==> config.mk <==
export PLATFORM = ihp-sg13g2
export DESIGN_NAME = frame_stream_tx_flat
export DESIGN_NICKNAME = d
export VERILOG_FILES = /design/src/rtl/lrf_pkg.sv /design/src/rtl/frame_stream_tx_if.sv /design/src/rtl/frame_stream_tx_out_fifo.sv /design/src/rtl/frame_stream_tx.sv /design/src/flat_wrapper.sv
export SDC_FILE = /design/constraint.sdc
export NUM_CORES = 1
export LEC_CHECK = 0
export ABC_AREA = 1
export BUFFER_PORTS_ARGS = -buffer_cell sg13g2_buf_2
export CAP_MARGIN = 5
export CORE_MARGIN = 20
export CORE_UTILIZATION = 45
export CTS_CLUSTER_DIAMETER = 40
export DETAILED_ROUTE_END_ITERATION = 16
export GPL_TIMING_DRIVEN = 0
export PLACE_DENSITY = 0.69
export RECOVER_POWER = 50
export SYNTH_ARGS = -nofsm -noshare
export SYNTH_HDL_FRONTEND = slang
export SYNTH_SLANG_ARGS = --single-unit
==> constraint.sdc <==
create_clock -name s_axis_aclk -period 1.48 [get_ports s_axis_aclk]
set_clock_uncertainty 0.05 [all_clocks]
set_input_delay 0.222 -clock s_axis_aclk [delete_from_list [all_inputs] [get_ports s_axis_aclk]]
set_output_delay 0.222 -clock s_axis_aclk [all_outputs]
set_load 0.005 [all_outputs]
==> src/rtl/lrf_pkg.sv <==
// Shared constants and FSM encoding for the LRF frame streaming blocks.
package lrf_pkg;

    localparam int PIXELS_PER_BEAT = 16;
    localparam int IMAGE_DIM       = 512;
    localparam int DATA_WIDTH      = 8 * PIXELS_PER_BEAT;
    localparam int BEATS_PER_FRAME = IMAGE_DIM * IMAGE_DIM / PIXELS_PER_BEAT;
    localparam int ADDR_WIDTH      = $clog2(BEATS_PER_FRAME);

    typedef enum logic [1:0] {
        TX_IDLE  = 2'd0,
        TX_RUN   = 2'd1,
        TX_DRAIN = 2'd2
    } tx_state_t;

endpackage

==> src/rtl/frame_stream_tx_if.sv <==
// AXI-Stream bus carrying pixel beats with SOF (tuser) and EOF (tlast) markers.
interface frame_stream_tx_if
    import lrf_pkg::*;
#(
    parameter int DATA_WIDTH = lrf_pkg::DATA_WIDTH
);

    logic [DATA_WIDTH-1:0] tdata;
    logic                  tvalid;
    logic                  tready;
    logic                  tlast;
    logic                  tuser;

    modport master (output tdata, output tvalid, output tlast, output tuser, input tready);
    modport slave  (input tdata, input tvalid, input tlast, input tuser, output tready);

endinterface

==> src/rtl/frame_stream_tx_out_fifo.sv <==
// Two-entry registered FIFO; head entry drives the stream outputs directly so
// nothing downstream of the register depends combinationally on pop.
module axis_out_fifo2
    import lrf_pkg::*;
#(
    parameter int WIDTH = 8
) (
    input  logic             clk,
    input  logic             rst_n,
    input  logic             push,
    input  logic [WIDTH-1:0] din,
    input  logic             pop,
    output logic [WIDTH-1:0] dout,
    output logic             valid,
    output logic [1:0]       count
);

    logic [WIDTH-1:0] head;
    logic [WIDTH-1:0] tail;
    logic [1:0]       cnt;
    logic             do_pop;
    logic             do_push;

    // Pops on an empty FIFO and pushes into a full, non-popping FIFO are dropped.
    assign do_pop  = pop && (cnt != 2'd0);
    assign do_push = push && ((cnt != 2'd2) || do_pop);

    assign dout  = head;
    assign valid = (cnt != 2'd0);
    assign count = cnt;

    // Shift-style storage: head is always the oldest entry.
    always_ff @(posedge clk) begin
        if (!rst_n) begin
            head <= '0;
            tail <= '0;
            cnt  <= 2'd0;
        end else begin
            case ({do_push, do_pop})
                2'b10: begin
                    if (cnt == 2'd0) head <= din;
                    else             tail <= din;
                    cnt <= cnt + 2'd1;
                end
                2'b01: begin
                    head <= tail;
                    cnt  <= cnt - 2'd1;
                end
                2'b11: begin
                    if (cnt == 2'd1) begin
                        head <= din;
                    end else begin
                        head <= tail;
                        tail <= din;
                    end
                end
                default: ;
            endcase
        end
    end

endmodule

==> src/rtl/frame_stream_tx.sv <==
// Frame playback master: reads beats from a synchronous frame buffer and
// streams them out as AXI-Stream with SOF on tuser and EOF on tlast.
module frame_stream_tx #(
    parameter int PIXELS_PER_BEAT = lrf_pkg::PIXELS_PER_BEAT,
    parameter int IMAGE_DIM       = lrf_pkg::IMAGE_DIM,
    parameter int DATA_WIDTH      = 8 * PIXELS_PER_BEAT,
    parameter int BEATS_PER_FRAME = IMAGE_DIM * IMAGE_DIM / PIXELS_PER_BEAT,
    parameter int ADDR_WIDTH      = $clog2(BEATS_PER_FRAME)
) (
    input  logic                  s_axis_aclk,
    input  logic                  s_axis_aresetn,
    input  logic                  start,
    input  logic [7:0]            num_frames,
    output logic                  rd_en,
    output logic [ADDR_WIDTH-1:0] rd_addr,
    input  logic [DATA_WIDTH-1:0] rd_data,
    frame_stream_tx_if.master     m_axis,
    output logic                  busy,
    output logic                  done
);

    import lrf_pkg::*;

    localparam logic [ADDR_WIDTH-1:0] LAST_ADDR = ADDR_WIDTH'(BEATS_PER_FRAME - 1);

    tx_state_t             state;
    logic [ADDR_WIDTH-1:0] addr;
    logic [7:0]            frames_left;
    logic                  rd_vld;     // read issued last cycle, data arrives now
    logic                  tag_last;
    logic                  tag_user;
    logic [1:0]            count;
    logic                  pop;
    logic                  fifo_valid;
    logic [DATA_WIDTH+1:0] fifo_dout;

    assign pop = m_axis.tvalid & m_axis.tready;

    // Only issue when the slot is guaranteed free by the time data returns:
    // entries held + read in flight - entry leaving now must be at most one.
    assign rd_en   = (state == TX_RUN) &&
                     ((3'(count) + 3'(rd_vld)) <= (3'd1 + 3'(pop)));
    assign rd_addr = addr;

    // Playback FSM with address/frame counters and tags that ride with each read.
    always_ff @(posedge s_axis_aclk) begin
        if (!s_axis_aresetn) begin
            state       <= TX_IDLE;
            addr        <= '0;
            frames_left <= 8'd0;
            busy        <= 1'b0;
            done        <= 1'b0;
            rd_vld      <= 1'b0;
            tag_last    <= 1'b0;
            tag_user    <= 1'b0;
        end else begin
            done     <= 1'b0;
            rd_vld   <= rd_en;
            tag_last <= (addr == LAST_ADDR);
            tag_user <= (addr == '0);
            case (state)
                TX_IDLE: begin
                    if (start) begin
                        state       <= TX_RUN;
                        frames_left <= (num_frames == 8'd0) ? 8'd1 : num_frames;
                        addr        <= '0;
                        busy        <= 1'b1;
                    end
                end
                TX_RUN: begin
                    if (rd_en) begin
                        if (addr == LAST_ADDR) begin
                            addr        <= '0;
                            frames_left <= frames_left - 8'd1;
                            if (frames_left == 8'd1) state <= TX_DRAIN;
                        end else begin
                            addr <= addr + 1'b1;
                        end
                    end
                end
                TX_DRAIN: begin
                    // Finish as the final beat handshakes so done lands the cycle after.
                    if (!rd_vld && ((count == 2'd0) || ((count == 2'd1) && pop))) begin
                        state <= TX_IDLE;
                        busy  <= 1'b0;
                        done  <= 1'b1;
                    end
                end
                default: state <= TX_IDLE;
            endcase
        end
    end

    axis_out_fifo2 #(.WIDTH(DATA_WIDTH + 2)) u_out_fifo (
        .clk   (s_axis_aclk),
        .rst_n (s_axis_aresetn),
        .push  (rd_vld),
        .din   ({rd_data, tag_last, tag_user}),
        .pop   (pop),
        .dout  (fifo_dout),
        .valid (fifo_valid),
        .count (count)
    );

    assign m_axis.tvalid = fifo_valid;
    assign m_axis.tdata  = fifo_dout[DATA_WIDTH+1:2];
    assign m_axis.tlast  = fifo_dout[1];
    assign m_axis.tuser  = fifo_dout[0];

endmodule

==> src/flat_wrapper.sv <==
// flat-port wrapper written by rule: the top's interface ports become plain ports
module frame_stream_tx_flat import lrf_pkg::*;
#(
    parameter int PIXELS_PER_BEAT = lrf_pkg::PIXELS_PER_BEAT,
    parameter int IMAGE_DIM       = lrf_pkg::IMAGE_DIM,
    parameter int DATA_WIDTH      = 8 * PIXELS_PER_BEAT,
    parameter int BEATS_PER_FRAME = IMAGE_DIM * IMAGE_DIM / PIXELS_PER_BEAT,
    parameter int ADDR_WIDTH      = $clog2(BEATS_PER_FRAME)
)
  (s_axis_aclk, s_axis_aresetn, start, num_frames, rd_en, rd_addr, rd_data, busy, done, m_axis_tdata, m_axis_tvalid, m_axis_tlast, m_axis_tuser, m_axis_tready);
  frame_stream_tx_if #(.DATA_WIDTH(DATA_WIDTH)) m_axis_i ();
  input  logic s_axis_aclk;
  input  logic s_axis_aresetn;
  input  logic start;
  input  logic [7:0] num_frames;
  output logic rd_en;
  output logic [ADDR_WIDTH-1:0] rd_addr;
  input  logic [DATA_WIDTH-1:0] rd_data;
  output logic busy;
  output logic done;
  output wire logic [$bits(m_axis_i.tdata)-1:0] m_axis_tdata;
  output wire logic [$bits(m_axis_i.tvalid)-1:0] m_axis_tvalid;
  output wire logic [$bits(m_axis_i.tlast)-1:0] m_axis_tlast;
  output wire logic [$bits(m_axis_i.tuser)-1:0] m_axis_tuser;
  input wire logic [$bits(m_axis_i.tready)-1:0] m_axis_tready;
  assign m_axis_tdata = m_axis_i.tdata;
  assign m_axis_tvalid = m_axis_i.tvalid;
  assign m_axis_tlast = m_axis_i.tlast;
  assign m_axis_tuser = m_axis_i.tuser;
  assign m_axis_i.tready = m_axis_tready;
  frame_stream_tx #(.PIXELS_PER_BEAT(PIXELS_PER_BEAT), .IMAGE_DIM(IMAGE_DIM), .DATA_WIDTH(DATA_WIDTH), .BEATS_PER_FRAME(BEATS_PER_FRAME), .ADDR_WIDTH(ADDR_WIDTH)) u_core (.s_axis_aclk(s_axis_aclk), .s_axis_aresetn(s_axis_aresetn), .start(start), .num_frames(num_frames), .rd_en(rd_en), .rd_addr(rd_addr), .rd_data(rd_data), .m_axis(m_axis_i), .busy(busy), .done(done));
endmodule
# == After elaboration in Yosys (flattened, before gate mapping) ==
# Index checks and enable logic that the tools add are counted.
# W data, S select, Z words.
# totals
word_cells,87
output_inout_bits,148
regBits,291
input_bits,140
# classes
n_mux,26
n_bitwise,1
eq_ne,17
order_cmp,1
reduce_logical,25
add_sub_neg,6
# ops
op,count
$mux W130,4
$pmux W130 S3,1
$pmux W130 S2,1
$mux W14,3
$mux W8,4
$pmux W14 S2,1
$pmux W8 S2,1
$add A14 B1 Y14 const B,1
$eq A14 B14 Y1 const B,1
$logic_not A14 Y1,1
$ne A2 B2 Y1 const B,6
$mux W2,5
$reduce_bool A2 Y1,5
$reduce_and A3 Y1,3
$eq A8 B1 Y1 const B,1
$logic_not A8 Y1,1
$sub A8 B1 Y8 const B,1
$eq A2 B1 Y1 const B,3
$eq A2 B2 Y1 const B,3
$ne A2 B1 Y1 const B,3
$pmux W2 S3,1
$logic_and A1 B1 Y1,5
$reduce_and A5 Y1,1
$logic_not A2 Y1,2
14 further kinds,18

# == Longest topological paths before layout ==
# depth
word_depth,8
ltp_mapped,12
depth_no_buf,12

# == Hierarchy ==
# A second synthesis with hierarchy kept.
# hier_totals
cells_unflattened,1801
area_unflattened_um2,27460.8
# modules_own_cells
mod,cells_per_inst,area_each_um2,instances,seq_area_each_um2
axis_out_fifo2,1595,24601.4,1,12835.1
frame_stream_tx,206,2859.3,1,1420.7

# == Worst setup path before layout ==
# No wires, ideal clock.
# synth_timing
path_type,register -> register
startpoint,reg u_core.addr[3] (netlist: u_core.rd_addr[3])
endpoint,reg u_core.frames_left[0]
path_stages_with_launch,9
slack_ns,0.266
t_arrival_ns,1.044
setup_ns,0.119
path_cell_list,dfrbpq_1 > inv_8 > nor3_2 > nand3_1 > nor3_2 > nand3_1 > a21oi_2 > nor2_1 > nor2_2
# synth_via
elab_chain_cells,3
# synth_lines
element,line,source
start: declaration,frame_stream_tx.sv:27,logic [ADDR_WIDTH-1:0] addr;
start signal: assignment,frame_stream_tx.sv:77,addr <= addr + 1'b1;
$eq A14 B14 Y1,frame_stream_tx.sv:72,if (addr == LAST_ADDR) begin
$ne A2 B2 Y1 (no source line),--,
$reduce_and A4 Y1 (no source line),--,
end signal: assignment,frame_stream_tx.sv:65,frames_left <= (num_frames == 8'd0) ? 8'd1 : num_frames;
end signal: assignment,frame_stream_tx.sv:74,frames_left <= frames_left - 8'd1;
end: declaration,frame_stream_tx.sv:28,logic [7:0] frames_left;
# No other way between the ends.
# A chain may end at the register's enable or synchronous reset.

# == Worst setup path in the final report ==
# layout_timing
startpoint,reg u_core.rd_vld
endpoint,out rd_en
# layout_via
elab_chain_cells,3
# layout_lines
element,line,source
start: declaration,frame_stream_tx.sv:29,logic rd_vld;
start signal: assignment,frame_stream_tx.sv:58,rd_vld <= rd_en;
$add A2 B1 Y3,frame_stream_tx.sv:42,((3'(count) + 3'(rd_vld)) <= (3'd1 + 3'(pop)));
$le A3 B3 Y1,frame_stream_tx.sv:42,
$logic_and A1 B1 Y1,frame_stream_tx.sv:41,assign rd_en = (state == TX_RUN) &&
end: declaration,flat_wrapper.sv:16,output logic rd_en;
# No other way between the ends.

==> reports/metrics.cfg <==
[die]
row_count = 60
initial_core_util_pct = 46.34
die_w_um = 273.2
die_h_um = 273.2
nWellTaps = 0
fp.coreArea_um2 = 52800
fp.dieArea_um2 = 74620
ios = 288

[place]
io_buffers = 286
gp_congestion = 0.5334
post-place-cells = 2224
dpl.hpwl_um = 49910
place_area_um2 = 30040

[yosys]
synth-compound-area-share_pct = 25.24
syn_area_per_cell_um2 = 16.01
synth_largest_area_cell = dfrbpq_1
yosys_warnings = 1
synth_top_area_share_pct = 58.27
synth.area.top_cells = dfrbpq_1 (58%), a21oi_1 (15%), o21ai_1 (10%)
synthSimpleGateAreaFrac_pct = 8.825
synth_cells = 1528
synth_cell_types = 27
synthMuxAreaShare_pct = 0
yosysMostFrequentCell = a21oi_1
synth_comb_area_leader = compound AO/OA/AOI/OAI gates
syn_area_um2 = 24470
synth_xor_xnor_area_share_pct = 0.05933
yosys_register_bits = 291
ys_seq_area_share_pct = 58.27
yosys_most_used_dff = dfrbpq_1
ys_top_cells_by_count = a21oi_1 (403), dfrbpq_1 (291), o21ai_1 (273), nor2_1 (161), inv_1 (160)

[flow_run]
max-cap-violations = 0

[power]
irDropWorstVdd_mv = 25.33
powerDensity_nw_per_um2 = 759.7
power_frac_seq_pct = 40.9
p_leak_nw = 1281
switching_power_mw = 5.427
intPower_mw = 23.32
p_sw_share_pct = 18.88
power.share.clock_pct = 50.0
finalPower_mw = 28.75
p_comb_share_pct = 9.1

[setup_path]
critPathKind = reg -> out
reg2reg_from = u_core.rd_vld
worstReg2RegEnd = u_core.rd_addr[8]
end_kind = primary output
start_kind = flip-flop
cp_common_cell = nand2_2
cp_data_arrival_time_ns = 1.13
crit_slowest_cell = dfrbpq_2
r2r_slack_ns = 0.08
slowest_delay_ns = 0.20
reg2reg_depth = 10
crit_chain = inv_4, nand2_2, o21ai_1, nand2_2, inv_2, buf_8
cp_max_fo = 4
crit_required_ns = 1.21

[grt]
grt_pass1_vias = 13963
antenna_found_initial = 0
grt_max_degree = 17
grt_pass1_wl_um = 101600
track_usage_pct = 11.80
grt-ovfl-total = 0

[cts]
numCtsBuffers = 83
clock_latency_ns = 0.39
cts_tree = built
clock_sinks = 291
path_clk_slew_ns = 0.02
cts.path.max_buffers = 3
cts_root_buf = buf_8
h-tree-depth = 4

[final_layout]
drive_gt1_share_pct = 21.92
fillers = 2292
nets = 2590
final_area_um2 = 37840
fin_util_pct = 71.68
layout.cells.non_filler = 2505
area_growth_pct = 54.69
insertedDiodeCount = 0

[timing]
tns_ns = 0
tightest_slew_ns = 0.3523
finalSetupViolations = 0
drv_fanout = 1
drv_slew = 0
period_share_pct = 95.00
relSlewSlack_pct = 85.95
hold_viol = 0
rsz0062_at_grt = yes
fmax_mhz = 711.3
period_minus_slack_ns = 1.406

[min_path]
worstHoldPathCells = 5
hold_start = num_frames[4]
min_to = u_core.frames_left[4]
hp-class = in -> reg

[detailed_routing]
wire_per_inst_um = 27.30
vias = 13793
drt-initial-drc-count = 833
dr.pass1.iters = 5
route.detailed.drc = 0
viasPerCell = 5.506
postRouteAntennaNets = 0
drt_wl_total_um = 68390

[status]
violations = max-fanout violations
status = finished with violations

## placed cells by master (no fill, tap or decap), types with 3 or more instances in the layout
cell type,synthesis,layout
a21oi_1,403,400
buf_2,16,339
tiehi,1,291
dfrbpq_1,291,283
o21ai_1,273,273
inv_1,160,166
buf_1,105,166
nor2_1,161,161
dlygate4sd3_1,0,128
buf_16,0,101
nand2_1,38,36
buf_8,1,32
nand3_1,27,27
inv_2,3,19
buf_4,0,19
nor2_2,9,9
nand2_2,6,8
nor3_1,8,8
dfrbpq_2,0,8
a21oi_2,1,4
nor3_2,4,4
nand2b_1,4,4
inv_4,1,3
nor4_1,4,3
## power by group through the flow
stage                     combinational (mW)  clock (mW)  sequential [mW]
after floorplan                         1.09           0             11.8
after global placement                  2.02           0             11.8
after detailed placement                2.19           0             11.8
after CTS                               2.49        14.4             11.8
after global routing                    2.87        14.8             11.8
final                                   2.60        14.4             11.8
## critical path: cells and delay by family, from the launching register on
| family | cells | cell delay [ns] |
|---|---|---|
| buffers and inverters | 3 | 0.16 |
| and+or+nand+nor | 2 | 0.19 |
| AOI/OAI and AO/OA | 1 | 0.19 |
| DFF | 1 | 0.20 |
## routing by layer
metal / GRT usage (%) / routed length [µm] / part of all wire, % / up-vias
Metal1: - / - / - / 7018
Metal2: 30.23 / 36350 / 53 / 6365
Metal3: 17.50 / 28610 / 42 / 410
Metal4: 0.8756 / 3430 / 5.0 / 0
Metal5: 0 / 0 / 0 / -
## registers in the layout (all words and copies together), names as in the netlist
name,count
u_core.tag_last,1
u_core.done,1
u_core.u_out_fifo.count,2
u_core.rd_vld,1
u_core.u_out_fifo.dout,130
u_core.u_out_fifo.tail,130
u_core.busy,1
u_core.state,2
u_core.tag_user,1
u_core.rd_addr,14
u_core.frames_left,8
## cell type report
type                            instances  area [µm²]  share of cell area [%]
Buffer                                121       978.0                   2.584
Clock buffer                          116        4935                   13.04
Clock inverter                         24       161.5                  0.4267
Inverter                              165       930.8                   2.459
Multi-Input combinational cell        949        8388                   22.16
Sequential cell                       291       14270                   37.71
Tie cell                              291        2112                   5.581
Timing Repair Buffer                  548        6069                   16.04
## worst max path at each step
stage	to	cells past startpoint	slack (ns)	startpoint
6_report	rd_en	6	0.07	u_core.rd_vld
3_5_place_dp	u_core.u_out_fifo.dout[101]	10	-0.55	u_core.u_out_fifo.count[0]
4_1_cts	u_core.u_out_fifo.tail[122]	8	0.0008	u_core.u_out_fifo.count[0]
5_1_grt	rd_en	6	-0.02	u_core.rd_vld
2_1_floorplan	u_core.frames_left[0]	8	0.27	u_core.rd_addr[3]
3_3_place_gp	u_core.u_out_fifo.tail[107]	8	-0.31	m_axis_tready
## kinds of logic after synthesis
family                 count (synthesis)
AO/OA/AOI/OAI                        679
flip-flops                           291
buffers and inverters                287
AND/OR/NAND/NOR                      269
XOR/XNOR                               1
other                                  1
## through the flow
step           setup slack [ns]  hold slack, ns
2_1_floorplan            0.2660          0.2193
3_3_place_gp            -0.3077          0.2357
3_5_place_dp            -0.5499          0.2373
4_1_cts               0.0008028         0.07092
5_1_grt                -0.01855         0.08610
6_report                0.07406          0.1118
## what timing repair did
action / 4_1_cts / 5_1_grt
endpoints found under the hold margin: 135 / 0
resized for setup: 73 / 63
setup endpoints to repair: 245 / 210
setup buffers: 3 / 11
hold buffers: 128 / 0
pin swaps: 1 / 9
(Power assumes the default switching activity.)
